$ cat config.mk
export PLATFORM = asap7
export DESIGN_NAME = fetch_sequencer
export DESIGN_NICKNAME = d
export VERILOG_FILES = /design/src/rtl/fetch_sequencer.sv
export SDC_FILE = /design/constraint.sdc
export NUM_CORES = 1
export LEC_CHECK = 0
export BUFFER_PORTS_ARGS = -buffer_cell BUFx2_ASAP7_75t_R
export CAP_MARGIN = 20
export CORE_UTILIZATION = 30
export CORNER = BC
export DETAILED_ROUTE_END_ITERATION = 10
export GPL_ROUTABILITY_DRIVEN = 0
export GPL_TIMING_DRIVEN = 0
export SYNTH_ARGS = -nofsm -noshare
export SYNTH_HDL_FRONTEND = slang
export SYNTH_SLANG_ARGS = --single-unit
$ cat constraint.sdc
# times in ps, capacitances in fF
create_clock -name CLK -period 390 [get_ports CLK]
set_clock_uncertainty 10 [all_clocks]
set_input_delay 19.5 -clock CLK [delete_from_list [all_inputs] [get_ports CLK]]
set_output_delay 19.5 -clock CLK [all_outputs]
set_load 3 [all_outputs]
$ cat src/rtl/fetch_sequencer.sv
`default_nettype none
// fetch_sequencer: PC owner, I-memory request sequencer and fetch/decode register.
// Rev 1.0
module fetch_sequencer #(
    parameter logic [31:0] RESET_PC = 32'h0000_0000,
    parameter int unsigned PC_INC   = 4
) (
    input  logic        CLK,
    input  logic        RST,
    input  logic        ihit,
    input  logic [31:0] imemload,
    output logic        imemREN,
    output logic [31:0] imemaddr,
    input  logic        fd_stall,
    input  logic        dec_redirect,
    input  logic [31:0] dec_target,
    input  logic        dec_halt,
    input  logic        ex_redirect,
    input  logic [31:0] ex_target,
    output logic [31:0] fd_instruction,
    output logic [31:0] fd_npc,
    output logic        fd_valid,
    output logic        halted
);

    localparam logic [1:0]  S_FETCH  = 2'd0;
    localparam logic [1:0]  S_DRAIN  = 2'd1;
    localparam logic [1:0]  S_HOLD   = 2'd2;
    localparam logic [1:0]  S_HALTED = 2'd3;
    localparam logic [31:0] C_INC    = 32'(PC_INC);
    localparam logic [31:0] C_ALIGN  = 32'hFFFF_FFFC;

    logic [1:0]  r_state;
    logic [31:0] r_pc;
    logic [31:0] r_req_addr;
    logic        r_drain_halt;
    logic [31:0] r_buf_instr;
    logic [31:0] r_buf_npc;
    logic [31:0] r_fd_instr;
    logic [31:0] r_fd_npc;
    logic        r_fd_valid;

    logic        w_dec_redir_eff;
    logic        w_dec_halt_eff;
    logic        w_redir_ev;
    logic        w_halt_ev;
    logic        w_event;
    logic [31:0] w_target;
    logic [31:0] w_pc_inc;
    logic [1:0]  w_state_nxt;
    logic [31:0] w_pc_nxt;
    logic [31:0] w_req_nxt;
    logic        w_dh_nxt;
    logic        w_buf_load;

    assign w_dec_redir_eff = dec_redirect & ~fd_stall & ~ex_redirect;
    assign w_dec_halt_eff  = dec_halt & ~fd_stall & ~ex_redirect;
    // Halt beats a simultaneous decode redirect; execute beats both.
    assign w_halt_ev  = w_dec_halt_eff;
    assign w_redir_ev = ex_redirect | (w_dec_redir_eff & ~w_dec_halt_eff);
    assign w_event    = w_redir_ev | w_halt_ev;
    assign w_target   = (ex_redirect ? ex_target : dec_target) & C_ALIGN;
    assign w_pc_inc   = r_pc + C_INC;

    assign imemREN  = (r_state == S_FETCH) || (r_state == S_DRAIN);
    assign imemaddr = (r_state == S_DRAIN) ? r_req_addr : r_pc;
    assign halted   = (r_state == S_HALTED);

    assign fd_instruction = r_fd_instr;
    assign fd_npc         = r_fd_npc;
    assign fd_valid       = r_fd_valid;

    always_comb begin
        w_state_nxt = r_state;
        w_pc_nxt    = r_pc;
        w_req_nxt   = r_req_addr;
        w_dh_nxt    = r_drain_halt;
        w_buf_load  = 1'b0;
        case (r_state)
            S_FETCH: begin
                if (w_event) begin
                    if (w_redir_ev) w_pc_nxt = w_target;
                    // An outstanding request must keep its address until it completes.
                    if (!ihit) begin
                        w_state_nxt = S_DRAIN;
                        w_req_nxt   = r_pc;
                        w_dh_nxt    = w_halt_ev;
                    end else if (w_halt_ev) begin
                        w_state_nxt = S_HALTED;
                    end
                end else if (ihit) begin
                    w_pc_nxt = w_pc_inc;
                    if (fd_stall) begin
                        w_state_nxt = S_HOLD;
                        w_buf_load  = 1'b1;
                    end
                end
            end
            S_HOLD: begin
                if (w_event) begin
                    if (w_redir_ev) w_pc_nxt = w_target;
                    w_state_nxt = w_halt_ev ? S_HALTED : S_FETCH;
                end else if (!fd_stall) begin
                    w_state_nxt = S_FETCH;
                end
            end
            S_DRAIN: begin
                if (w_redir_ev) begin
                    w_pc_nxt = w_target;
                    w_dh_nxt = 1'b0;
                end else if (w_halt_ev) begin
                    w_dh_nxt = 1'b1;
                end
                if (ihit) w_state_nxt = w_dh_nxt ? S_HALTED : S_FETCH;
            end
            S_HALTED: begin
                if (ex_redirect) begin
                    w_pc_nxt    = w_target;
                    w_state_nxt = S_FETCH;
                end
            end
            default: w_state_nxt = S_FETCH;
        endcase
    end

    always_ff @(posedge CLK or posedge RST) begin
        if (RST) begin
            r_state      <= S_FETCH;
            r_pc         <= RESET_PC & C_ALIGN;
            r_req_addr   <= RESET_PC & C_ALIGN;
            r_drain_halt <= 1'b0;
            r_buf_instr  <= 32'h0;
            r_buf_npc    <= 32'h0;
        end else begin
            r_state      <= w_state_nxt;
            r_pc         <= w_pc_nxt;
            r_req_addr   <= w_req_nxt;
            r_drain_halt <= w_dh_nxt;
            if (w_buf_load) begin
                r_buf_instr <= imemload;
                r_buf_npc   <= w_pc_inc;
            end
        end
    end

    always_ff @(posedge CLK or posedge RST) begin
        if (RST) begin
            r_fd_instr <= 32'h0;
            r_fd_npc   <= 32'h0;
            r_fd_valid <= 1'b0;
        end else if (ex_redirect) begin
            r_fd_valid <= 1'b0;
        end else if (fd_stall) begin
            r_fd_valid <= r_fd_valid;
        end else if (w_dec_redir_eff || w_dec_halt_eff) begin
            r_fd_valid <= 1'b0;
        end else if (r_state == S_HOLD) begin
            r_fd_instr <= r_buf_instr;
            r_fd_npc   <= r_buf_npc;
            r_fd_valid <= 1'b1;
        end else if (r_state == S_FETCH && ihit) begin
            r_fd_instr <= imemload;
            r_fd_npc   <= w_pc_inc;
            r_fd_valid <= 1'b1;
        end else begin
            r_fd_valid <= 1'b0;
        end
    end

endmodule
`default_nettype wire

==> metrics.log, run 1 <==
[metrics] run status: finished, final reports clean
[metrics] filler cell count: 2628
[metrics] cell types occupying the most area after synthesis: DFFASRHQNx1_ASAP7_75t_R, NAND2x1_ASAP7_75t_R, AO21x1_ASAP7_75t_R, OA21x2_ASAP7_75t_R, AOI21x1_ASAP7_75t_R
[metrics] WP data required: 361 ps
[metrics] largest area contributor in the synthesized netlist: DFFASRHQNx1_ASAP7_75t_R
[metrics] power per unit of standard cell area: 22200 mW/mm²
[metrics] DRC viols: 0
[metrics] width of the die: 25.4 µm
[metrics] final total negative setup slack: 0 ps
[metrics] number of nets with antenna violations after detailed routing: 0
[metrics] Hold Crit Depth: 5
[metrics] vias in the first global route: 12.5k
[metrics] critical path peak fanout: 10
[metrics] ANT cells: 0
[metrics] count of final setup violators: 0
[metrics] M3 Routed Length: 2400 µm
[metrics] first-pass GRT wire length: 7230 µm
[metrics] Achievable Freq: 3260 MHz
[metrics] fraction of layout instances using a drive strength above 1: 44.8%
[metrics] Detailed Routing Iterations Pass 1: 4
[metrics] number of levels in the clock H-tree: 4
[metrics] total number of vias: 13.8k
[metrics] GR Overflow Total: 0
[metrics] Routed Wire Length: 4900 µm
[metrics] worst relative slew slack: 54.7%
[metrics] buffers from clock root to sink, at most: 2
[metrics] final clock period utilization by the worst path: 78.8%
[metrics] number of max-slew violations in the final report: 0
[metrics] final number of hold-violating endpoints: 0
[metrics] leakage: 112 nW
[metrics] end-of-flow core utilization: 39.7%
[metrics] CTS tree: done
[metrics] average cell area after synthesis: 0.142 µm²
[metrics] top-area cell type share of the netlist area: 45.3%
[metrics] startpoint types: flip-flop
[metrics] root buffer cell: BUFx8_ASAP7_75t_R
[metrics] routed length per placed instance: 2.51 µm
[metrics] cell count after synthesis: 1154
[metrics] most common cell after layout, fill and taps aside: BUFx2_ASAP7_75t_R
[metrics] peak per-stage delay on the critical path: 42 ps
[metrics] detailed-routed wire length on M4: 551 µm
[metrics] maximum vdd ir drop: 5.09 mV
[metrics] Crit Path Category: flip-flop to output pin
[metrics] nets@finish: 1868
[metrics] commonest cells after routing, fill and taps aside: BUFx2_ASAP7_75t_R, DFFASRHQNx1_ASAP7_75t_R, TIEHIx1_ASAP7_75t_R, NAND2x1_ASAP7_75t_R, AO21x1_ASAP7_75t_R
[metrics] number of instances resized during post-cts repair: 0
[metrics] HPWL Detailed: 3690 µm
[metrics] count of standard-cell rows: 86
[metrics] core area: 542 µm²
[metrics] footprint of the multi-input gates: 77.9 µm²
[metrics] number of warning messages in the yosys log: 1
[metrics] via-per-instance ratio: 7.09
[metrics] chip height: 25.4 µm
[metrics] die area: 644 µm²
[metrics] PortBufs: 197
[metrics] share of synthesized area occupied by flip-flops and latches: 45.3%
[metrics] total power consumption of the routed design: 4.77 mW
[metrics] Clock Sinks: 196
[metrics] min-delay worst type: primary input to flip-flop
[metrics] M2 Wirelength: 1830 µm
[metrics] Worst R2R Path Depth: 8
[metrics] initial core utilization: 30.3%
[metrics] register bit count reported by yosys: 196
[metrics] area overhead of the layout relative to synthesis: 31.0%
[metrics] Max stage delay cell, worst path: NAND2x1_ASAP7_75t_R
[metrics] CP Cell Sequence: BUFx2 > INVx1 > NAND2x1 > BUFx2 > AOI21x1 > BUFx2
[metrics] arrival time at the worst endpoint: 278 ps
[metrics] top-level I/O count: 202
[metrics] Cell Area, Synth: 164 µm²
[metrics] Num CTS Buffers: 17
[metrics] post-layout min period: 307 ps
[metrics] slew at the pin closest to its max-slew limit: 145 ps
[metrics] clock edge transition at the registers on the reported setup and hold paths: 17 ps
[metrics] combined flip-flop and latch cell area: 74.3 µm²
[metrics] cell repeated most along the worst path: BUFx2_ASAP7_75t_R
[metrics] number of different library cells in the post-synthesis netlist: 43
[metrics] Worst setup EP type: output pin
[metrics] reg-to-reg setup timing slack: 87 ps
[metrics] Detailed Route Iter0 Violations: 288
[metrics] maximum number of pins on one net before global-route repair: 74
[metrics] clock latency on the worst-skew pair: 65 ps
[metrics] setup repair after global routing missed its margin: false
[metrics] global routing usage summed across all routing layers: 9.10%
[metrics] MaxCap Viol Count: 0
[critical path: cells and delay by family, from the launching register on]
kind	cells	cell delay (ps)
buffers and inverters	4	112
and+or+nand+nor	1	42
DFF	1	40
AOI/OAI and AO/OA	1	11
[path summary, 6_finish.rpt]
kind	start	end
max reg2reg	r_pc[5]	fd_npc[31]
min in group asynchronous	RST	fd_instruction[6]
min reg2reg	fd_npc[6]	fd_npc[6]
max in group asynchronous	RST	r_req_addr[0]
max	r_state[0]	imemaddr[5]
min	fd_stall	fd_valid
[Yosys cell counts]
cell type                number
BUFx3_ASAP7_75t_R             1
AO32x1_ASAP7_75t_R            8
NOR3x1_ASAP7_75t_R            2
AOI21x1_ASAP7_75t_R          73
NOR2x2_ASAP7_75t_R            1
BUFx2_ASAP7_75t_R            91
OR2x4_ASAP7_75t_R             2
NAND2x1_ASAP7_75t_R         123
AO22x1_ASAP7_75t_R            6
OA21x2_ASAP7_75t_R           94
AO221x1_ASAP7_75t_R          20
OA211x2_ASAP7_75t_R          50
AO211x2_ASAP7_75t_R           1
OR4x2_ASAP7_75t_R             3
OR4x1_ASAP7_75t_R            12
INVx1_ASAP7_75t_R           108
AO33x2_ASAP7_75t_R            1
AND3x1_ASAP7_75t_R           43
NOR2x1_ASAP7_75t_R           32
AOI22x1_ASAP7_75t_R           7
DFFASRHQNx1_ASAP7_75t_R     196
XNOR2x1_ASAP7_75t_R           1
XOR2x2_ASAP7_75t_R            2
OR2x2_ASAP7_75t_R            11
AO31x2_ASAP7_75t_R            1
TIEHIx1_ASAP7_75t_R           1
BUFx6f_ASAP7_75t_R            2
OAI22x1_ASAP7_75t_R           6
XNOR2x2_ASAP7_75t_R          20
AND4x1_ASAP7_75t_R            2
OR3x2_ASAP7_75t_R             1
OR3x1_ASAP7_75t_R            14
OR3x4_ASAP7_75t_R             3
AO222x2_ASAP7_75t_R           2
OA33x2_ASAP7_75t_R            3
OAI21x1_ASAP7_75t_R          17
OR5x1_ASAP7_75t_R             4
AO21x1_ASAP7_75t_R          112
OA222x2_ASAP7_75t_R           6
AND2x2_ASAP7_75t_R           66
AOI211x1_ASAP7_75t_R          1
OA22x2_ASAP7_75t_R            4
BUFx4f_ASAP7_75t_R            1
[state kept, by name (all words and copies together) (netlist names)]
register,count
r_drain_halt,1
r_buf_npc,32
fd_npc,32
fd_valid,1
r_req_addr,32
r_buf_instr,32
fd_instruction,32
r_state,2
r_pc,32
[metrics by stage]
step | cells | hold slack (ps) | setup WS, ps | cell area [µm²]
CTS | 1950 | 0.291 | 89.1 | 215
global placement | 1718 | 27.4 | 88.0 | 192
finish | 1950 | 1.97 | 82.8 | 215
floorplan | 1349 | 14.4 | 115 | 173
global route | 1950 | 0.244 | 75.5 | 215
detailed placement | 1721 | 19.5 | 94.3 | 193
[timing repair]
item | in CTS | in global routing
hold buffers | 197 | 0
endpoints found under the setup margin | 0 | 0
setup buffers | 0 | 0
endpoints found under the hold margin | 169 | 0
[per-layer routing]
layer	share of wire (%)	track usage [%]	up-vias
M1	-	-	4983
M2	37	20.8	7799
M3	49	18.6	926
M4	11	3.28	113
M5	2.3	1.66	0
M6	0	0	0
M7	0	0	-
[power by group]
part	total (mW)	leakage (nW)	internal, mW	switching, mW
Combinational	2.42	82.0	1.12	1.30
Clock	0.791	6.70	0.439	0.352
Sequential	1.55	23.3	1.29	0.263
Total	4.77	112	2.85	1.91
[kinds of logic (layout without fill, tap and decap cells)]
kind of cell / count (synthesis) / in the layout / share of synthesized area, %
compound gates: 412 / 412 / 27.7
simple gates: 319 / 319 / 17.5
buf+inv: 203 / 632 / 7.22
flops: 196 / 196 / 45.3
xor+xnor: 23 / 23 / 2.26
other cells: 1 / 196 / 0.0267
[area by class of cell]
| type | instances | area share [%] |
|---|---|---|
| repair buffers | 397 | 13.8 |
| tie cells | 196 | 3.99 |
| multi-input cells | 754 | 36.2 |
| plain buffers | 95 | 3.32 |
| clock buffers | 18 | 2.58 |
| inverters | 108 | 2.22 |
| clock inverters | 14 | 0.930 |
| flip-flops and latches | 196 | 34.6 |
| well taps | 172 | 2.33 |
Power figures use the tool's default switching activity.
==> inputs of run 2 (changes only) <==
==> constraint.sdc (replaced) <==
# times in ps, capacitances in fF
create_clock -name CLK -period 300 [get_ports CLK]
set_clock_uncertainty 10 [all_clocks]
set_input_delay 15 -clock CLK [delete_from_list [all_inputs] [get_ports CLK]]
set_output_delay 15 -clock CLK [all_outputs]
set_load 3 [all_outputs]
==> metrics.log, run 2 (synthesized netlist as in run 1, its figures left out) <==
[metrics] Setup WS post-layout: 2.82 ps
[metrics] fraction of layout instances using a drive strength above 1: 46.0%
[metrics] DRC viols: 0
[metrics] count of standard-cell rows: 86
[metrics] Num CTS Buffers: 17
[metrics] PortBufs: 197
[metrics] Hold Crit Depth: 5
[metrics] number of max-slew violations in the final report: 0
[metrics] instance area at placement: 193 µm²
[metrics] final non-filler cell area: 218 µm²
[metrics] arrival time at the worst endpoint: 334 ps
[metrics] die area: 644 µm²
[metrics] ANT cells: 0
[metrics] reg-to-reg setup timing slack: 3 ps
[metrics] number of levels in the clock H-tree: 4
[metrics] chip height: 25.4 µm
[metrics] routed length per placed instance: 2.47 µm
[metrics] via-per-instance ratio: 7.04
[metrics] M2 Wirelength: 1830 µm
[metrics] Detailed Routing Iterations Pass 1: 4
[metrics] final clock period utilization by the worst path: 99.1%
[metrics] setup repair after global routing missed its margin: false
[metrics] root buffer cell: BUFx8_ASAP7_75t_R
[metrics] Net Sw Power: 2.50 mW
[metrics] worst hold path startpoint: ex_target[3]
[metrics] critical path peak fanout: 10
[metrics] Int Power: 3.76 mW
[metrics] first-pass GRT wire length: 7250 µm
[metrics] area overhead of the layout relative to synthesis: 32.8%
[metrics] capture endpoint of the worst hold path: r_pc[3]
[metrics] final total negative setup slack: 0 ps
[metrics] Achievable Freq: 3370 MHz
[metrics] maximum vdd ir drop: 6.64 mV
[metrics] worst relative slew slack: 51.0%
[metrics] Worst setup EP type: flip-flop
[metrics] sequential group share of total power: 32.2%
[metrics] top-level I/O count: 202
[metrics] Routed Wire Length: 4910 µm
[metrics] run status: finished, final reports clean
[metrics] final number of hold-violating endpoints: 0
[metrics] buffers from clock root to sink, at most: 2
[metrics] footprint of the multi-input gates: 77.9 µm²
[metrics] HPWL Detailed: 3690 µm
[metrics] core area: 542 µm²
[metrics] post-layout min period: 297 ps
[metrics] Clock power frac: 16.4%
[metrics] combined flip-flop and latch cell area: 74.3 µm²
[metrics] min-delay worst type: primary input to flip-flop
[metrics] launch instance of the worst register-to-register path: r_pc[6]
[metrics] count of final setup violators: 0
[metrics] Detailed Route Iter0 Violations: 250
[metrics] MaxCap Viol Count: 0
[metrics] initial core utilization: 30.3%
[metrics] M3 Routed Length: 2430 µm
[metrics] detailed-routed wire length on M4: 543 µm
[metrics] Crit Path Category: flip-flop to flip-flop
[metrics] clock edge transition at the registers on the reported setup and hold paths: 14 ps
[metrics] startpoint types: flip-flop
[metrics] WP data required: 337 ps
[metrics] vias in the first global route: 12.6k
[metrics] capture point of the worst reg-to-reg path: fd_npc[31]
[metrics] total power consumption of the routed design: 6.26 mW
[metrics] end-of-flow core utilization: 40.2%
[metrics] number of instances in the placed design: 1721
[metrics] filler cell count: 2653
[metrics] total number of vias: 14.0k
[metrics] power per unit of standard cell area: 28700 mW/mm²
[metrics] leakage: 114 nW
[metrics] maximum number of pins on one net before global-route repair: 74
[metrics] source of the critical timing path: r_pc[6]
[metrics] global routing usage summed across all routing layers: 9.11%
[metrics] DP Worst Slack: 4.28 ps
[metrics] Worst R2R Path Depth: 9
[metrics] CTS tree: done
[metrics] slew at the pin closest to its max-slew limit: 157 ps
[metrics] most common cell after layout, fill and taps aside: BUFx2_ASAP7_75t_R
[metrics] width of the die: 25.4 µm
[metrics] clock latency on the worst-skew pair: 64 ps
[metrics] GR Overflow Total: 0
[metrics] commonest cells after routing, fill and taps aside: BUFx2_ASAP7_75t_R, DFFASRHQNx1_ASAP7_75t_R, TIEHIx1_ASAP7_75t_R, NAND2x1_ASAP7_75t_R, AO21x1_ASAP7_75t_R
[metrics] switching share of power: 39.9%
[metrics] Clock Sinks: 196
[metrics] share of total power in combinational logic: 51.4%
[metrics] hold_ws: 1.52 ps
[metrics] nets@finish: 1905
[metrics] Post-Layout Cell Count: 1987
[metrics] number of nets with antenna violations after detailed routing: 0
## run 2: repair_timing
item / in CTS / in global routing
setup buffers: 0 / 15
hold buffers: 219 / 0
hold endpoints to repair: 170 / 0
endpoints found under the setup margin: 0 / 32
gates resized for setup: 0 / 2
## run 2: critical path: stages (launching register included)
cell and delay [ps]:
DFFASRHQNx1_ASAP7_75t_R 43, BUFx6f_ASAP7_75t_R 17, OR5x1_ASAP7_75t_R 32, BUFx3_ASAP7_75t_R 19
OR4x1_ASAP7_75t_R 30, BUFx6f_ASAP7_75t_R 18, OR4x2_ASAP7_75t_R 40, NOR2x2_ASAP7_75t_R 15
XNOR2x1_ASAP7_75t_R 20, OA222x2_ASAP7_75t_R 29
## run 2: worst max path at each step
| stage | end | slack [ps] | cells past startpoint |
|---|---|---|---|
| 2_1_floorplan | fd_npc[31] | 25 | 9 |
| 3_3_place_gp | r_req_addr[13] | 3 | 2 |
| 6_report | fd_npc[31] | 3 | 9 |
| 4_1_cts | fd_npc[31] | 0.04 | 8 |
| 5_1_grt | fd_npc[31] | 0.07 | 9 |
| 3_5_place_dp | fd_npc[31] | 4 | 8 |
## run 2: power groups by stage
stage	Sequential [mW]	Combinational [mW]	Clock, mW
2_1_floorplan	2.01	2.31	0
3_3_place_gp	2.05	2.97	0
3_5_place_dp	2.04	2.99	0
4_1_cts	2.02	3.17	1.03
5_1_grt	2.04	3.36	1.07
6_report	2.02	3.22	1.03
## run 2: layout make-up
class,count,share of cell area [%]
sequential,196,34.1
clock inverter,14,0.917
multi-input combinational,754,35.8
buffer,95,3.29
inverter,108,2.19
tie,196,3.93
clock buffer,18,2.54
timing repair buffer,434,15.0
tap,172,2.30
## run 2: layer usage
metal	vias to the layer above	track usage [%]	share of wire, %
M1	5056	-	-
M2	7910	20.8	37
M3	931	18.8	49
M4	100	3.22	11
M5	0	1.62	2.2
M6	0	0	0
M7	-	0	0
==> inputs of run 3 (changes only) <==
--- a/config.mk
+++ b/config.mk
@@ -7,6 +7,7 @@
 export LEC_CHECK = 0
 export BUFFER_PORTS_ARGS = -buffer_cell BUFx2_ASAP7_75t_R
 export CAP_MARGIN = 20
+export CORE_ASPECT_RATIO = 2
 export CORE_UTILIZATION = 30
 export CORNER = BC
 export DETAILED_ROUTE_END_ITERATION = 10
==> constraint.sdc (replaced) <==
# times in ps, capacitances in fF
create_clock -name CLK -period 300 [get_ports CLK]
set_clock_uncertainty 10 [all_clocks]
set_input_delay 15 -clock CLK [delete_from_list [all_inputs] [get_ports CLK]]
set_output_delay 15 -clock CLK [all_outputs]
set_load 2 [all_outputs]
==> metrics.log, run 3 (synthesized netlist as in run 1, its figures left out) <==
[metrics] run status: finished with violations
[metrics] violations in the final reports: negative setup slack
[metrics] WP data required: 337 ps
[metrics] Detailed Route Iter0 Violations: 273
[metrics] Crit Path Category: flip-flop to flip-flop
[metrics] Routed Wire Length: 4820 µm
[metrics] number of nets with antenna violations after detailed routing: 0
[metrics] HPWL Detailed: 3500 µm
[metrics] nets@finish: 1906
[metrics] DRC viols: 0
[metrics] buffers from clock root to sink, at most: 2
[metrics] maximum number of pins on one net before global-route repair: 70
[metrics] initial core utilization: 30.2%
[metrics] MaxCap Viol Count: 0
[metrics] post-layout min period: 300 ps
[metrics] final total negative setup slack: -0.417 ps
[metrics] ANT cells: 0
[metrics] setup repair after global routing missed its margin: true
[metrics] Num CTS Buffers: 17
[metrics] Net Sw Power: 2.39 mW
[metrics] sequential group share of total power: 32.9%
[metrics] Achievable Freq: 3330 MHz
[metrics] commonest cells after routing, fill and taps aside: BUFx2_ASAP7_75t_R, DFFASRHQNx1_ASAP7_75t_R, TIEHIx1_ASAP7_75t_R, NAND2x1_ASAP7_75t_R, AO21x1_ASAP7_75t_R
[metrics] startpoint types: flip-flop
[metrics] Setup WS post-layout: -0.417 ps
[metrics] maximum vdd ir drop: 12.1 mV
[metrics] width of the die: 18.5 µm
[metrics] Int Power: 3.74 mW
[metrics] Clock Sinks: 196
[metrics] top-level I/O count: 202
[metrics] count of standard-cell rows: 122
[metrics] chip height: 35.1 µm
[metrics] via-per-instance ratio: 6.76
[metrics] count of final setup violators: 1
[metrics] first-pass GRT wire length: 7190 µm
[metrics] critical path peak fanout: 10
[metrics] number of levels in the clock H-tree: 4
[metrics] share of total power in combinational logic: 50.3%
[metrics] PortBufs: 197
[metrics] peak per-stage delay on the critical path: 42 ps
[metrics] Clock power frac: 16.8%
[metrics] min-delay worst type: primary input to flip-flop
[metrics] arrival time at the worst endpoint: 338 ps
[metrics] fraction of layout instances using a drive strength above 1: 46.0%
[metrics] final number of hold-violating endpoints: 0
[metrics] number of instances in the placed design: 1792
[metrics] Worst setup EP type: flip-flop
[metrics] Post-Layout Cell Count: 2060
[metrics] routed length per placed instance: 2.34 µm
[metrics] hold_ws: 3.76 ps
[metrics] worst relative slew slack: 27.1%
[metrics] GR Overflow Total: 0
[metrics] Max stage delay cell, worst path: OR4x2_ASAP7_75t_R
[metrics] vias in the first global route: 12.4k
[metrics] global routing usage summed across all routing layers: 8.78%
[metrics] CTS tree: done
[metrics] area overhead of the layout relative to synthesis: 34.1%
[metrics] number of max-slew violations in the final report: 0
[metrics] clock latency on the worst-skew pair: 64 ps
[metrics] root buffer cell: BUFx8_ASAP7_75t_R
[metrics] CP Cell Sequence: BUFx4f > OR5x1 > BUFx3 > OR4x1 > BUFx6f > OR4x2 > NOR2x2 > XNOR2x1 > OA222x2
[metrics] filler cell count: 2794
[metrics] slew at the pin closest to its max-slew limit: 233 ps
[metrics] most common cell after layout, fill and taps aside: BUFx2_ASAP7_75t_R
[metrics] clock edge transition at the registers on the reported setup and hold paths: 12 ps
[metrics] end-of-flow core utilization: 40.6%
[metrics] final clock period utilization by the worst path: 100%
[metrics] power per unit of standard cell area: 27800 mW/mm²
[metrics] die area: 650 µm²
[metrics] total number of vias: 13.9k
[metrics] Detailed Routing Iterations Pass 1: 4
[metrics] switching share of power: 39.0%
[metrics] reg-to-reg setup timing slack: -0.4 ps
[metrics] core area: 543 µm²
[metrics] leakage: 114 nW
run 3: cell count changes in the layout (fill, tap and decap cells not counted), sizes merged:
cell,change
CKINVDC,+2
BUF,+2
INV,-3
run 3: final cells by class:
| type | instances | area, µm² | share of cell area, % |
|---|---|---|---|
| multi-input combinational | 754 | 77.9 | 35.4 |
| tie | 196 | 8.57 | 3.90 |
| timing repair buffer | 435 | 32.2 | 14.6 |
| clock inverter | 13 | 2.42 | 1.10 |
| sequential | 196 | 74.3 | 33.8 |
| clock buffer | 19 | 5.61 | 2.55 |
| buffer | 95 | 7.13 | 3.24 |
| tap | 244 | 7.12 | 3.23 |
| inverter | 108 | 4.77 | 2.17 |
run 3: power groups by stage:
stage	combinational (mW)	clock [mW]	sequential, mW
global route	3.21	1.07	2.04
detailed placement	2.89	0	2.04
CTS	3.08	1.04	2.01
floorplan	2.20	0	2.01
global placement	2.87	0	2.05
finish	3.08	1.03	2.01
run 3: worst max-delay path, delay by kind of cell (launching register included):
family | cells | cell delay [ps]
AOI/OAI and AO/OA | 1 | 29
xor gates and xnor gates | 1 | 21
buffers and inverters | 3 | 57
DFF | 1 | 41
and+or+nand+nor | 4 | 119
run 3: final timing paths:
kind | from | to | depth (start not counted)
worst max register to register | r_pc[3] | fd_npc[31] | 9
worst min-delay path | dec_target[28] | r_pc[28] | 6
max in group asynchronous | RST | r_pc[26] | 7
min in group asynchronous | RST | r_pc[18] | 7
worst max-delay path | r_pc[3] | fd_npc[31] | 9
worst min register to register | r_req_addr[21] | r_req_addr[21] | 1
run 3: what timing repair did:
item                                    4_1_cts  5_1_grt
setup buffers                                 1        1
hold buffers                                234        0
hold endpoints to repair                    158        0
resized for setup                             0        1
endpoints found under the setup margin        1       32
run 3: per-stage QoR:
stage	worst slack [ps]	area (µm²)	power (mW)
final	-0.417	220	6.12
after global routing	-5.82	220	6.32
after detailed placement	5.54	195	4.92
after global placement	-5.42	194	4.92
after CTS	0.0747	220	6.14
after floorplan	25.0	173	4.21
run 3: metal layers:
metal	track usage [%]	wire, µm
M6	0	0
M3	16.1	2170
M2	22.3	1990
M7	0	0
M5	1.91	96
M4	2.99	564
